**src/rtl/data_mem_arbiter_pkg.sv**
```systemverilog
// rtl/data_mem_arbiter_pkg.sv - shared widths, funct3 codes, arbiter state type and alignment helper
package data_mem_arbiter_pkg;

  localparam int DATA_WIDTH          = 32;
  localparam int DATA_MEM_DEPTH      = 1024;
  localparam int DATA_MEM_ADDR_WIDTH = $clog2(DATA_MEM_DEPTH);
  localparam int ARB_PORTS           = 2;

  localparam logic [2:0] FUNCT3_LB  = 3'b000;
  localparam logic [2:0] FUNCT3_LH  = 3'b001;
  localparam logic [2:0] FUNCT3_LW  = 3'b010;
  localparam logic [2:0] FUNCT3_LBU = 3'b100;
  localparam logic [2:0] FUNCT3_LHU = 3'b101;
  localparam logic [2:0] FUNCT3_SB  = 3'b000;
  localparam logic [2:0] FUNCT3_SH  = 3'b001;
  localparam logic [2:0] FUNCT3_SW  = 3'b010;

  typedef enum logic [0:0] {ARB_INIT, ARB_RUN} arb_state_e;

  // Undefined funct3 codes report as not ok, so they share the misaligned path.
  function automatic logic access_ok(input logic we, input logic [2:0] funct3,
                                     input logic [1:0] byte_off);
    logic ok;
    ok = 1'b0;
    if (we) begin
      case (funct3)
        FUNCT3_SB: ok = 1'b1;
        FUNCT3_SH: ok = ~byte_off[0];
        FUNCT3_SW: ok = (byte_off == 2'b00);
        default:   ok = 1'b0;
      endcase
    end else begin
      case (funct3)
        FUNCT3_LB, FUNCT3_LBU: ok = 1'b1;
        FUNCT3_LH, FUNCT3_LHU: ok = ~byte_off[0];
        FUNCT3_LW:             ok = (byte_off == 2'b00);
        default:               ok = 1'b0;
      endcase
    end
    return ok;
  endfunction

endpackage

```
**src/rtl/data_mem_arbiter_load_formatter.sv**
```systemverilog
// rtl/data_mem_arbiter_load_formatter.sv - byte/half lane extraction with sign or zero extension
module load_formatter
  import data_mem_arbiter_pkg::*;
#(
  parameter int WIDTH = 32
) (
  input  logic [2:0]       funct3,
  input  logic [1:0]       byte_off,
  input  logic [WIDTH-1:0] raw,
  output logic [WIDTH-1:0] data
);

  logic [WIDTH-1:0] shifted;

  always_comb begin
    shifted = raw >> {byte_off, 3'b000};
    data    = '0;
    case (funct3)
      FUNCT3_LB:  data = {{(WIDTH-8){shifted[7]}}, shifted[7:0]};
      FUNCT3_LH:  data = {{(WIDTH-16){shifted[15]}}, shifted[15:0]};
      FUNCT3_LW:  data = raw;
      FUNCT3_LBU: data = {{(WIDTH-8){1'b0}}, shifted[7:0]};
      FUNCT3_LHU: data = {{(WIDTH-16){1'b0}}, shifted[15:0]};
      default:    data = '0;
    endcase
  end

endmodule

```
**src/rtl/data_mem_arbiter.sv**
```systemverilog
// rtl/data_mem_arbiter.sv - two-port round-robin sequencer in front of the synchronous data memory
module data_mem_arbiter #(
  parameter int DATA_WIDTH          = data_mem_arbiter_pkg::DATA_WIDTH,
  parameter int DATA_MEM_DEPTH      = data_mem_arbiter_pkg::DATA_MEM_DEPTH,
  parameter int DATA_MEM_ADDR_WIDTH = $clog2(DATA_MEM_DEPTH),
  parameter bit CLEAR_ON_RESET      = 1'b1
) (
  input  logic                    clk,
  input  logic                    rst_n,
  input  logic [1:0]              req_valid_i,
  output logic [1:0]              req_ready_o,
  input  logic [1:0]              req_we_i,
  input  logic [5:0]              req_funct3_i,
  input  logic [2*DATA_WIDTH-1:0] req_addr_i,
  input  logic [2*DATA_WIDTH-1:0] req_wdata_i,
  output logic [1:0]              resp_valid_o,
  output logic [DATA_WIDTH-1:0]   resp_rdata_o,
  output logic                    resp_err_o,
  output logic                    init_done_o,
  output logic                    mem_we_o,
  output logic                    mem_re_o,
  output logic [2:0]              mem_funct3_o,
  output logic [DATA_WIDTH-1:0]   mem_addr_o,
  output logic [DATA_WIDTH-1:0]   mem_wdata_o,
  input  logic [DATA_WIDTH-1:0]   mem_rdata_i
);
  import data_mem_arbiter_pkg::*;

  arb_state_e                     state, state_n;
  logic [DATA_MEM_ADDR_WIDTH-1:0] cnt;
  logic                           last_word;
  logic                           rr_ptr;
  logic                           gnt_any, gnt_id;
  logic                           g_we, g_ok;
  logic [2:0]                     g_funct3;
  logic [DATA_WIDTH-1:0]          g_addr, g_wdata;
  logic [1:0]                     rsp_valid_q;
  logic                           rsp_err_q, rsp_load_q;
  logic [2:0]                     rsp_funct3_q;
  logic [1:0]                     rsp_off_q;
  logic [DATA_WIDTH-1:0]          fmt_data;

  assign last_word = (cnt == DATA_MEM_ADDR_WIDTH'(DATA_MEM_DEPTH - 1));

  // rr_ptr names the port that wins when both request at once.
  always_comb begin
    gnt_any  = |req_valid_i;
    gnt_id   = (&req_valid_i) ? rr_ptr : req_valid_i[1];
    g_we     = gnt_id ? req_we_i[1] : req_we_i[0];
    g_funct3 = gnt_id ? req_funct3_i[5:3] : req_funct3_i[2:0];
    g_addr   = gnt_id ? req_addr_i[2*DATA_WIDTH-1:DATA_WIDTH] : req_addr_i[DATA_WIDTH-1:0];
    g_wdata  = gnt_id ? req_wdata_i[2*DATA_WIDTH-1:DATA_WIDTH] : req_wdata_i[DATA_WIDTH-1:0];
    g_ok     = access_ok(g_we, g_funct3, g_addr[1:0]);
  end

  // Outputs are gated by rst_n so they drop the moment reset is asserted.
  always_comb begin
    state_n      = state;
    req_ready_o  = 2'b00;
    mem_we_o     = 1'b0;
    mem_re_o     = 1'b0;
    mem_funct3_o = 3'b000;
    mem_addr_o   = '0;
    mem_wdata_o  = '0;
    init_done_o  = 1'b0;
    if (rst_n) begin
      case (state)
        ARB_INIT: begin
          mem_we_o     = 1'b1;
          mem_funct3_o = FUNCT3_SW;
          mem_addr_o   = DATA_WIDTH'(cnt) << 2;
          if (last_word) state_n = ARB_RUN;
        end
        ARB_RUN: begin
          init_done_o = 1'b1;
          if (gnt_any) begin
            req_ready_o[gnt_id] = 1'b1;
            mem_we_o            = g_we & g_ok;
            mem_re_o            = ~g_we & g_ok;
            mem_funct3_o        = g_funct3;
            mem_addr_o          = g_addr;
            mem_wdata_o         = g_wdata;
          end
        end
      endcase
    end
  end

  always_ff @(posedge clk or negedge rst_n) begin
    if (!rst_n) begin
      state        <= CLEAR_ON_RESET ? ARB_INIT : ARB_RUN;
      cnt          <= '0;
      rr_ptr       <= 1'b0;
      rsp_valid_q  <= 2'b00;
      rsp_err_q    <= 1'b0;
      rsp_load_q   <= 1'b0;
      rsp_funct3_q <= 3'b000;
      rsp_off_q    <= 2'b00;
    end else begin
      state       <= state_n;
      rsp_valid_q <= 2'b00;
      if (state == ARB_INIT) cnt <= cnt + 1'b1;
      if (state == ARB_RUN && gnt_any) begin
        rr_ptr              <= ~gnt_id;
        rsp_valid_q[gnt_id] <= 1'b1;
        rsp_err_q           <= ~g_ok;
        rsp_load_q          <= ~g_we;
        rsp_funct3_q        <= g_funct3;
        rsp_off_q           <= g_addr[1:0];
      end
    end
  end

  load_formatter #(.WIDTH(DATA_WIDTH)) u_load_formatter (
    .funct3   (rsp_funct3_q),
    .byte_off (rsp_off_q),
    .raw      (mem_rdata_i),
    .data     (fmt_data)
  );

  assign resp_valid_o = rsp_valid_q;
  assign resp_err_o   = (|rsp_valid_q) & rsp_err_q;
  assign resp_rdata_o = ((|rsp_valid_q) && rsp_load_q && !rsp_err_q) ? fmt_data : '0;

endmodule
```
**config.mk**
```make
export PLATFORM = ihp-sg13g2
export DESIGN_NAME = data_mem_arbiter
export DESIGN_NICKNAME = d
export VERILOG_FILES = /design/src/rtl/data_mem_arbiter_pkg.sv /design/src/rtl/data_mem_arbiter_load_formatter.sv /design/src/rtl/data_mem_arbiter.sv
export SDC_FILE = /design/constraint.sdc
export NUM_CORES = 1
export LEC_CHECK = 0
export ABC_AREA = 1
export BUFFER_PORTS_ARGS = -buffer_cell sg13g2_buf_4
export CAP_MARGIN = 5
export CORE_ASPECT_RATIO = 1.25
export CORE_MARGIN = 20
export CORE_UTILIZATION = 35
export DETAILED_ROUTE_END_ITERATION = 10
export PLACE_DENSITY = 0.68
export REMOVE_ABC_BUFFERS = 1
export SLEW_MARGIN = 30
export SYNTH_ARGS = -nofsm -noshare
export SYNTH_HDL_FRONTEND = slang
export SYNTH_SLANG_ARGS = --single-unit
```
**constraint.sdc**
```tcl
create_clock -name clk -period 1.5 [get_ports clk]
set_clock_uncertainty 0.15 [all_clocks]
set_input_delay 0.3 -clock clk [delete_from_list [all_inputs] [get_ports clk]]
set_output_delay 0.3 -clock clk [all_outputs]
set_load 0.05 [all_outputs]
```
Word-level counts from Yosys, hierarchy flattened --
Cells that the tools add are included. Widths: inputs -> output; s select.
Storage, ports and cells: bits in registers 21, input bits 172, output and inout port bits 107
Operators by class: $add $sub $neg 1, $lt $le $gt $ge 2, eq/ne operators 9, shift-type cells 1, mux-type cells 35, bitwise operators 8, reductions and logical operators 13
Operator list (count):
- $mux 32 | 8
- $pmux 32 s5 | 1
- $pmux 32 s2 | 1
- $shr 32x5->16 | 1
- $mux 1 | 13
- $eq 3x3->1 const B | 4
- $add 10x1->10 const B | 1
- $eq 10x10->1 const B | 1
- $mux 3 | 3
- $mux 2 | 4
- $reduce_or 2->1 | 4
- $eq 3x1->1 const B | 2
- $eq 3x2->1 const B | 2
- $logic_not 3->1 | 2
- $pmux 1 s3 | 2
- $pmux 3 s2 | 1
- $not 1->1 | 5
- $logic_and 1x1->1 | 4
- $and 1x1->1 | 3
- $logic_not 2->1 | 1
- $lt 1x2->1 const B | 1
- $pmux 1 s2 | 1
- $reduce_and 2->1 | 1
- $demux 1 s1 | 1
- other kinds (2) | 2

Longest topological paths before layout --
Gate-level depths: netlist (run 1).
depth after elaboration 11, mapped depth 11

By module --
A second synthesis (run 1) with hierarchy kept.
Second synthesis, totals: cells, all modules 550, area total of the unflattened synthesis 5747.7 um^2
Modules (own cells, without submodules):
- data_mem_arbiter | instances 1, cells an instance 367, area each 4064.0 um^2, seq. area each 1028.8 um^2
- load_formatter | instances 1, cells an instance 183, area each 1683.8 um^2, seq. area each 0.0 um^2

Least setup slack after synthesis (run 1) --
Ideal clock, no wire load.
kind input to output, start input port req_valid_i[1], end output port mem_addr_o[7], arrival time 1.395 ns, data required time 1.050 ns, setup slack -0.345 ns, cell stages on the path 8, path through buf_2 nor2_1 nor2_1 buf_2 inv_1 nor2_1 a22oi_1 o21ai_1
Between the ends: word-level cells in the longest chain between the ends 6, elaborated cells between the ends (all ways) 7, those cells by class 5 x mux; 2 x reduce/logical
RTL lines:
- start: declaration | RTL line data_mem_arbiter.sv:10 | input logic [1:0] req_valid_i,
- $reduce_and 2->1 | RTL line data_mem_arbiter.sv:48 | gnt_id = (&req_valid_i) ? rr_ptr : req_valid_i[1];
- $mux 1 | RTL line data_mem_arbiter.sv:48
- $mux 32 | RTL line data_mem_arbiter.sv:51 | g_addr = gnt_id ? req_addr_i[2*DATA_WIDTH-1:DATA_WIDTH] : req_addr_i[DATA_WIDTH-1:0];
- $mux 32 * | RTL line data_mem_arbiter.sv:76 | if (gnt_any) begin
- $pmux 32 s2 * | RTL line data_mem_arbiter.sv:67 | case (state)
- $mux 32 * | RTL line data_mem_arbiter.sv:66 | if (rst_n) begin
- end: declaration | RTL line data_mem_arbiter.sv:23 | output logic [DATA_WIDTH-1:0] mem_addr_o,
Mark *: on every way between the ends. The rest lies on a longest branch, timed or not.

Final worst setup path (run 1) --
start register rr_ptr, end output port mem_we_o
Between the ends: word-level cells in the longest chain between the ends 10, elaborated cells between the ends (all ways) 20, those cells by class 4 x eq/ne; 10 x mux; 2 x bitwise; 4 x reduce/logical
RTL lines:
- start: declaration | RTL line data_mem_arbiter.sv:32 | logic rr_ptr;
- start signal: assignment | RTL line data_mem_arbiter.sv:104 | rr_ptr <= ~gnt_id;
- $mux 1 * | RTL line data_mem_arbiter.sv:48
- $mux 3 | RTL line data_mem_arbiter.sv:50 | g_funct3 = gnt_id ? req_funct3_i[5:3] : req_funct3_i[2:0];
- $eq 3x1->1, or another cell as far along | RTL line data_mem_arbiter_pkg.sv:26, data_mem_arbiter_pkg.sv:33
- $reduce_or 2->1 | RTL line data_mem_arbiter_pkg.sv:33 | case (funct3)
- $pmux 1 s3 | RTL line data_mem_arbiter_pkg.sv:33
- $mux 1 | RTL line data_mem_arbiter_pkg.sv:25 | if (we) begin
- $and 1x1->1 * | RTL line data_mem_arbiter.sv:78 | mem_we_o = g_we & g_ok;
- $mux 1 * | RTL line data_mem_arbiter.sv:76
- $pmux 1 s2 * | RTL line data_mem_arbiter.sv:67
- $mux 1 * | RTL line data_mem_arbiter.sv:66
- end: declaration | RTL line data_mem_arbiter.sv:20 | output logic mem_we_o,
Marked as above.

==> summary.md, run 1 <==
| Metric | Value |
|---|---|
| Vias | `5581` |
| Port Buffers | `278` |
| Seq/Total Area, Yosys | `19.35%` |
| Max FO, Critical Path | `4` |
| Ratio of cells with drive above 1 in the final layout | `54.26%` |
| Buf+Inv Stages, Crit Path | `4` |
| Row count | `35` |
| Max-slew violations | `0` |
| Yosys warns | `1` |
| CTS Root Cell | `buf_4` |
| Area after DPL | `10220 sq um` |
| Switching power | `0.001175 W` |
| Clock power frac | `8.0%` |
| Average wire per standard cell | `32.87 um` |
| Clk sinks | `21` |
| Critical-path cell list | `inv_4 > nand2_2 > nand2_2 > buf_8 > buf_16 > nand2b_1 > o21ai_1 > nor2_1 > nand3_1 > nand2_2 > buf_8` |
| CTS Buffer Depth | `2` |
| Min cycle time layout | `1.760 ns` |
| CP Data Required Time | `1.05 ns` |
| Cell taking the most area after synthesis | `dfrbpq_1` |
| CTS tree | `built` |
| Sw frac | `36.78%` |
| Peak supply drop | `3297 uV` |
| Design Area, Final | `13180 sq um` |
| Max-Cap Viols | `0` |
| Setup CP Type | `reg -> out` |
| Power Internal | `0.002020 W` |
| Combinational share of power | `66.8%` |
| Main synth FF type | `dfrbpq_1` |
| First-pass GRT wire length | `40370 um` |
| Worst Tran Pin Value | `0.3787 ns` |
| Post-Syn Instances | `522` |
| Initial antenna violation count | `0` |
| Leakage | `306.9 nW` |
| Final Hold Vio Count | `0` |
| Worst Path Arrival | `1.31 ns` |
| Clk Latency, worst-skew pair | `0.19 ns` |
| Worst setup EP type | `primary output` |
| NumNets Final | `1109` |
| Synthesized flop and latch total | `21` |
| Most frequent cell after synthesis | `o21ai_1` |
| Final worst path period share | `117.4%` |
| Total global-route track usage | `13.77%` |
| Power Dens Cells | `242.5 nW/um^2` |
| Unique cell type count in the Yosys netlist | `30` |
| Clock-pin slew on the worst setup and hold paths | `0.04 ns` |
| Final setup violation count | `101` |
| Routed vias/inst | `5.950` |
| Routed Antenna Nets | `0` |
| Status | `complete, but fails checks` |
| Area contributors post-synth | `dfrbpq_1 (19%), o21ai_1 (18%), a21oi_1 (17%), inv_1 (8.6%), nand2_1 (8.3%)` |
| RSZ-0062 raised after global routing | `yes` |
| Crit-path slowest cell | `dfrbpq_2` |
| Area grow syn2layout | `147.8%` |
| Die height | `177.8 um` |
| Area share of the largest cell type after synthesis | `19.35%` |
| Violated checks | `negative setup slack` |
| Slew margin rel. | `84.90%` |
| ANT cells | `0` |
| Remaining Overflow, GRT | `0` |
| Tap Cells | `0` |
| Initial DRC count | `426` |
| Worst hold-check path type | `reg -> reg` |
| I/O pin cnt | `279` |
| WL final | `30830 um` |
| Vias in the first global route | `5189` |
| Max incr delay on CP | `0.21 ns` |
| Reg power frac | `25.2%` |
| Pins over their fanout limit | `0` |
| Final setup TNS | `-14.80 ns` |
| Post-Syn Area | `5318 sq um` |
| Critical Path Most Common Cell | `nand2_2` |
| Die ar. | `26720 sq um` |
| Initial core utilization | `36.57%` |
| Initial DRT Pass Iterations | `4` |
| Die width | `150.3 um` |
| Core area | `14540 sq um` |
| Num CTS Buffers | `5` |
| DR DRC count | `0` |
| Htree depth | `2` |
| Commonest cells in the netlist | `o21ai_1 (103), a21oi_1 (101), inv_1 (84), nand2_1 (61), nor2_1 (30)` |
| Hpwl dp | `21680 um` |
| CP top delay family | `simple AND/OR/NAND/NOR gates` |
| RePlAce Congestion | `0.6891` |
| Post-Place Setup Slack | `-0.2121 ns` |
| FMAX | `568.0 MHz` |
| Final worst setup slack | `-0.2605 ns` |
| Largest net degree at the start of global routing | `9` |
| Syn_area_per_cell | `10.19 sq um` |
| Startpoint Class | `flip-flop` |
layer usage:
layer	global-route usage, %	vias up	wire length (um)
Metal5	0	-	111
Metal4	0.7229	8	2508
Metal3	21.68	351	13130
Metal2	34.10	2651	15080
Metal1	-	2571	-
layout make-up:
class                   instances  area [sq um]
flip-flops and latches         21          1038
multi-input cells             374          3897
inverters                      87         499.0
clock buffers                   5         72.58
fillers                       389          1366
clock inverters                 3         16.33
repair buffers                448          7653
worst paths after layout:
path | endpoint | slack (ns) | from | cells past startpoint
min | rsp_err_q | 0.15 | rsp_err_q | 2
max reg2reg | rsp_err_q | 0.16 | rr_ptr | 12
max | mem_we_o | -0.26 | rr_ptr | 11
max in group asynchronous | rsp_funct3_q[2] | 0.61 | rst_n | 3
min reg2reg | rsp_err_q | 0.15 | rsp_err_q | 2
min in group asynchronous | cnt[0] | 0.29 | rst_n | 2
metrics by stage:
step	power, W	std cells	utilization [%]	hold WS, ns
final	0.003195	938	90.61	0.1519
after global routing	0.003312	938	90.61	0.1878
after global placement	0.002258	880	70.11	0.1325
after CTS	0.002989	919	85.88	0.1525
after floorplan	0.001500	482	-	0.1170
after detailed placement	0.002286	884	70.31	0.1411
tightest hold or removal path: cells and delay by family (launching register included):
family,cells,cell delay (ns)
DFF,1,0.18
and+or+nand+nor,2,0.08
repair_timing:
item,in CTS,in global routing
pin swaps,59,61
gates cloned,0,0
hold buffers,0,0
setup buffers,31,28
endpoints found under the setup margin,103,103
hold endpoints to repair,0,0
gates resized for setup,240,88
layout by cell type (no fill, tap or decap), drive strengths merged:
cell type,instances
inv,90
nor2b,19
nor3,2
a21o,1
nand3,9
a21oi,101
xor2,2
nor4,1
nand2b,3
and3,2
nand3b,1
nor2,42
o21ai,103
nand2,65
a22oi,15
and2,1
dfrbpq,21
mux2,1
xnor2,4
buf,453
a221oi,2
registers in the layout (all words and copies together) (netlist names):
signal	flops
cnt	10
resp_valid_o	2
rr_ptr	1
rsp_err_q	1
rsp_funct3_q	3
rsp_load_q	1
rsp_off_q	2
state	1
cell families (layout without fill, tap and decap cells):
kind of cell           count (synthesis)  count (layout)  share of synthesized area (%)
flip-flops                            21              21                          19.35
multiplexers                           1               1                         0.3412
AND/OR/NAND/NOR                      145             145                          23.24
buffers and inverters                127             543                          16.79
XOR/XNOR                               6               6                          1.638
AO/OA/AOI/OAI                        222             222                          38.65
power groups by stage:
stage	sequential [W]	combinational (W)	clock [W]
2_1_floorplan	0.000825	0.000675	0
3_3_place_gp	0.000807	0.00145	0
3_5_place_dp	0.000808	0.00148	0
4_1_cts	0.000802	0.00193	0.000258
5_1_grt	0.000806	0.00223	0.000281
6_report	0.000804	0.00214	0.000255
Power figures use the tool's default switching activity.
==> run 2: changes to the inputs <==
--- a/config.mk
+++ b/config.mk
@@ -12,7 +12,7 @@
 export CORE_MARGIN = 20
 export CORE_UTILIZATION = 35
 export DETAILED_ROUTE_END_ITERATION = 10
-export PLACE_DENSITY = 0.68
+export PLACE_DENSITY = 0.71
 export REMOVE_ABC_BUFFERS = 1
 export SLEW_MARGIN = 30
 export SYNTH_ARGS = -nofsm -noshare
==> constraint.sdc (replaced) <==
create_clock -name clk -period 1.4 [get_ports clk]
set_clock_uncertainty 0.15 [all_clocks]
set_input_delay 0.28 -clock clk [delete_from_list [all_inputs] [get_ports clk]]
set_output_delay 0.28 -clock clk [all_outputs]
set_load 0.05 [all_outputs]
==> run 2 against run 1 <==
Net effect: non-clock buffer count decreased by 30; combinational power decreased by 9%; sequential cell count is the same; first-iteration DRC count is 32% lower; highest routed layer unchanged; clock power rose by 5%; global-route usage down 0.84 points; worst setup slack worse by 0.038 ns; the flow still finishes with violations (negative setup slack).
==> summary.md, run 2 (synthesis results as in run 1) <==
| Metric | Value |
|---|---|
| Pins over their fanout limit | `0` |
| Peak supply drop | `6488 uV` |
| Clock-pin slew on the worst setup and hold paths | `0.04 ns` |
| Final cell count without fillers | `908` |
| Violated checks | `negative setup slack` |
| CP Data Required Time | `0.97 ns` |
| Max-Cap Viols | `0` |
| First-pass GRT wire length | `37890 um` |
| Crit-path slowest cell | `dfrbpq_2` |
| Clk Latency, worst-skew pair | `0.19 ns` |
| Initial DRC count | `291` |
| Max incr delay on CP | `0.22 ns` |
| Worst setup EP type | `primary output` |
| Status | `complete, but fails checks` |
| Design Area, Final | `11940 sq um` |
| Max FFs per register | `10` |
| Tap Cells | `0` |
| Largest net degree at the start of global routing | `9` |
| Post-Place Setup Slack | `-0.2711 ns` |
| RePlAce Congestion | `0.7012` |
| Hold_buf cts | `0` |
| Row count | `35` |
| Critical-path cell list | `inv_4 > buf_1 > o21ai_1 > o21ai_1 > nand3_1 > nand2_2 > buf_8 > nor2b_2 > nor2_2 > buf_8` |
| Largest Register | `cnt` |
| Metal3 wire length | `12040 um` |
| CP top delay family | `buffers and inverters` |
| Area after DPL | `10100 sq um` |
| Final setup violation count | `105` |
| Placed cells | `876` |
| Total global-route track usage | `12.93%` |
| Buf+Inv Stages, Crit Path | `4` |
| Worst Path Arrival | `1.27 ns` |
| CTS Root Cell | `buf_4` |
| Max-slew violations | `0` |
| Htree depth | `2` |
| Final Hold Vio Count | `0` |
| Remaining Overflow, GRT | `0` |
| Die width | `150.3 um` |
| Hpwl dp | `21630 um` |
| Vias in the first global route | `5118` |
| Port Buffers | `278` |
| Num CTS Buffers | `5` |
| WL final | `26780 um` |
| NumNets Final | `1079` |
| Routed vias/inst | `5.630` |
| DR WL Metal4 | `1225 um` |
| Die height | `177.8 um` |
| Worst Tran Pin Value | `0.3627 ns` |
| DRT Metal2 WL | `13440 um` |
| Slew margin rel. | `85.53%` |
| Area grow syn2layout | `124.5%` |
| Power Dens Cells | `258.1 nW/um^2` |
| Most frequent cells in the layout | `buf_4 (202), buf_8 (118), o21ai_1 (103)` |
| Clk sinks | `21` |
| CTS tree | `built` |
| FMAX | `588.9 MHz` |
| Final worst setup slack | `-0.2982 ns` |
| Average wire per standard cell | `29.50 um` |
| Worst hold-check path type | `reg -> reg` |
| Die ar. | `26720 sq um` |
| CTS Buffer Depth | `2` |
| DR DRC count | `0` |
| Max FO, Critical Path | `8` |
| Initial core utilization | `36.57%` |
| Routed Antenna Nets | `0` |
| Core area | `14540 sq um` |
| Startpoint Class | `flip-flop` |
| Commonest non-fill, non-tap cell in the layout | `buf_4` |
| I/O pin cnt | `279` |
| RSZ-0062 raised after global routing | `yes` |
| Vias | `5112` |
| Leakage | `332.3 nW` |
| ANT cells | `0` |
| Biggest regs | `cnt (10), rsp_funct3_q (3)` |
| Setup CP Type | `reg -> out` |
| Min cycle time layout | `1.698 ns` |
| Initial antenna violation count | `0` |
| Final worst path period share | `121.3%` |
| Ratio of cells with drive above 1 in the final layout | `53.41%` |
| Initial DRT Pass Iterations | `4` |
run 2: worst paths after layout:
kind / startpoint / to / slack (ns) / cells past startpoint
setup / recovery: rsp_off_q[0] / resp_rdata_o[19] / -0.30 / 10
hold / removal: cnt[5] / cnt[5] / 0.15 / 1
setup reg to reg: rr_ptr / rsp_err_q / -0.19 / 16
hold reg to reg: cnt[5] / cnt[5] / 0.15 / 1
max in group asynchronous: rst_n / rsp_funct3_q[1] / 0.29 / 4
min in group asynchronous: rst_n / cnt[5] / 0.27 / 2
run 2: layer usage:
metal | vias up | part of all wire [%] | track usage [%]
Metal5 | - | 0.29 | 0
Metal4 | 4 | 4.6 | 0.1721
Metal1 | 2498 | - | -
Metal3 | 221 | 45 | 20.94
Metal2 | 2389 | 50 | 31.77
run 2: worst reg2reg max path: stages (launching register included):
cell and delay (ns):
dfrbpq_1 0.20, inv_2 0.05, nand2_2 0.04, nand2_2 0.07
buf_2 0.10, buf_8 0.08, o21ai_1 0.11, buf_1 0.10
buf_1 0.07, buf_1 0.06, buf_1 0.08, buf_1 0.08
buf_1 0.07, buf_1 0.07, o21ai_1 0.05, nand2_1 0.04
nand2_1 0.05
run 2: timing repair:
item / in CTS / in global routing
setup buffers: 25 / 7
pin swaps: 19 / 17
setup endpoints to repair: 103 / 105
resized for setup: 207 / 47
run 2: layout make-up:
cell class                 instances  area, sq um
clock buffer                       5        72.58
clock inverter                     3        16.33
fill                             563         2605
inverter                          87        515.3
multi-input combinational        374         3847
sequential                        21         1034
timing repair buffer             418         6452
run 2: power by group:
group          total [W]  switching, W  internal (W)
Clock           0.000268      0.000130      0.000138
Combinational    0.00195       0.00101      0.000948
Sequential      0.000859     0.0000185      0.000840
Total            0.00308       0.00115       0.00193
run 2: stage by stage:
step / setup TNS [ns] / hold WS (ns) / total power, W / utilization, %
after global routing: -29.48 / 0.1733 / 0.003223 / 82.08
after CTS: -17.89 / 0.1506 / 0.002983 / 80.05
after floorplan: -100.41 / 0.1170 / 0.001607 / -
after detailed placement: -16.90 / 0.1385 / 0.002425 / 69.43
final: -19.50 / 0.1479 / 0.003081 / 82.08
after global placement: -14.30 / 0.1348 / 0.002397 / 69.43
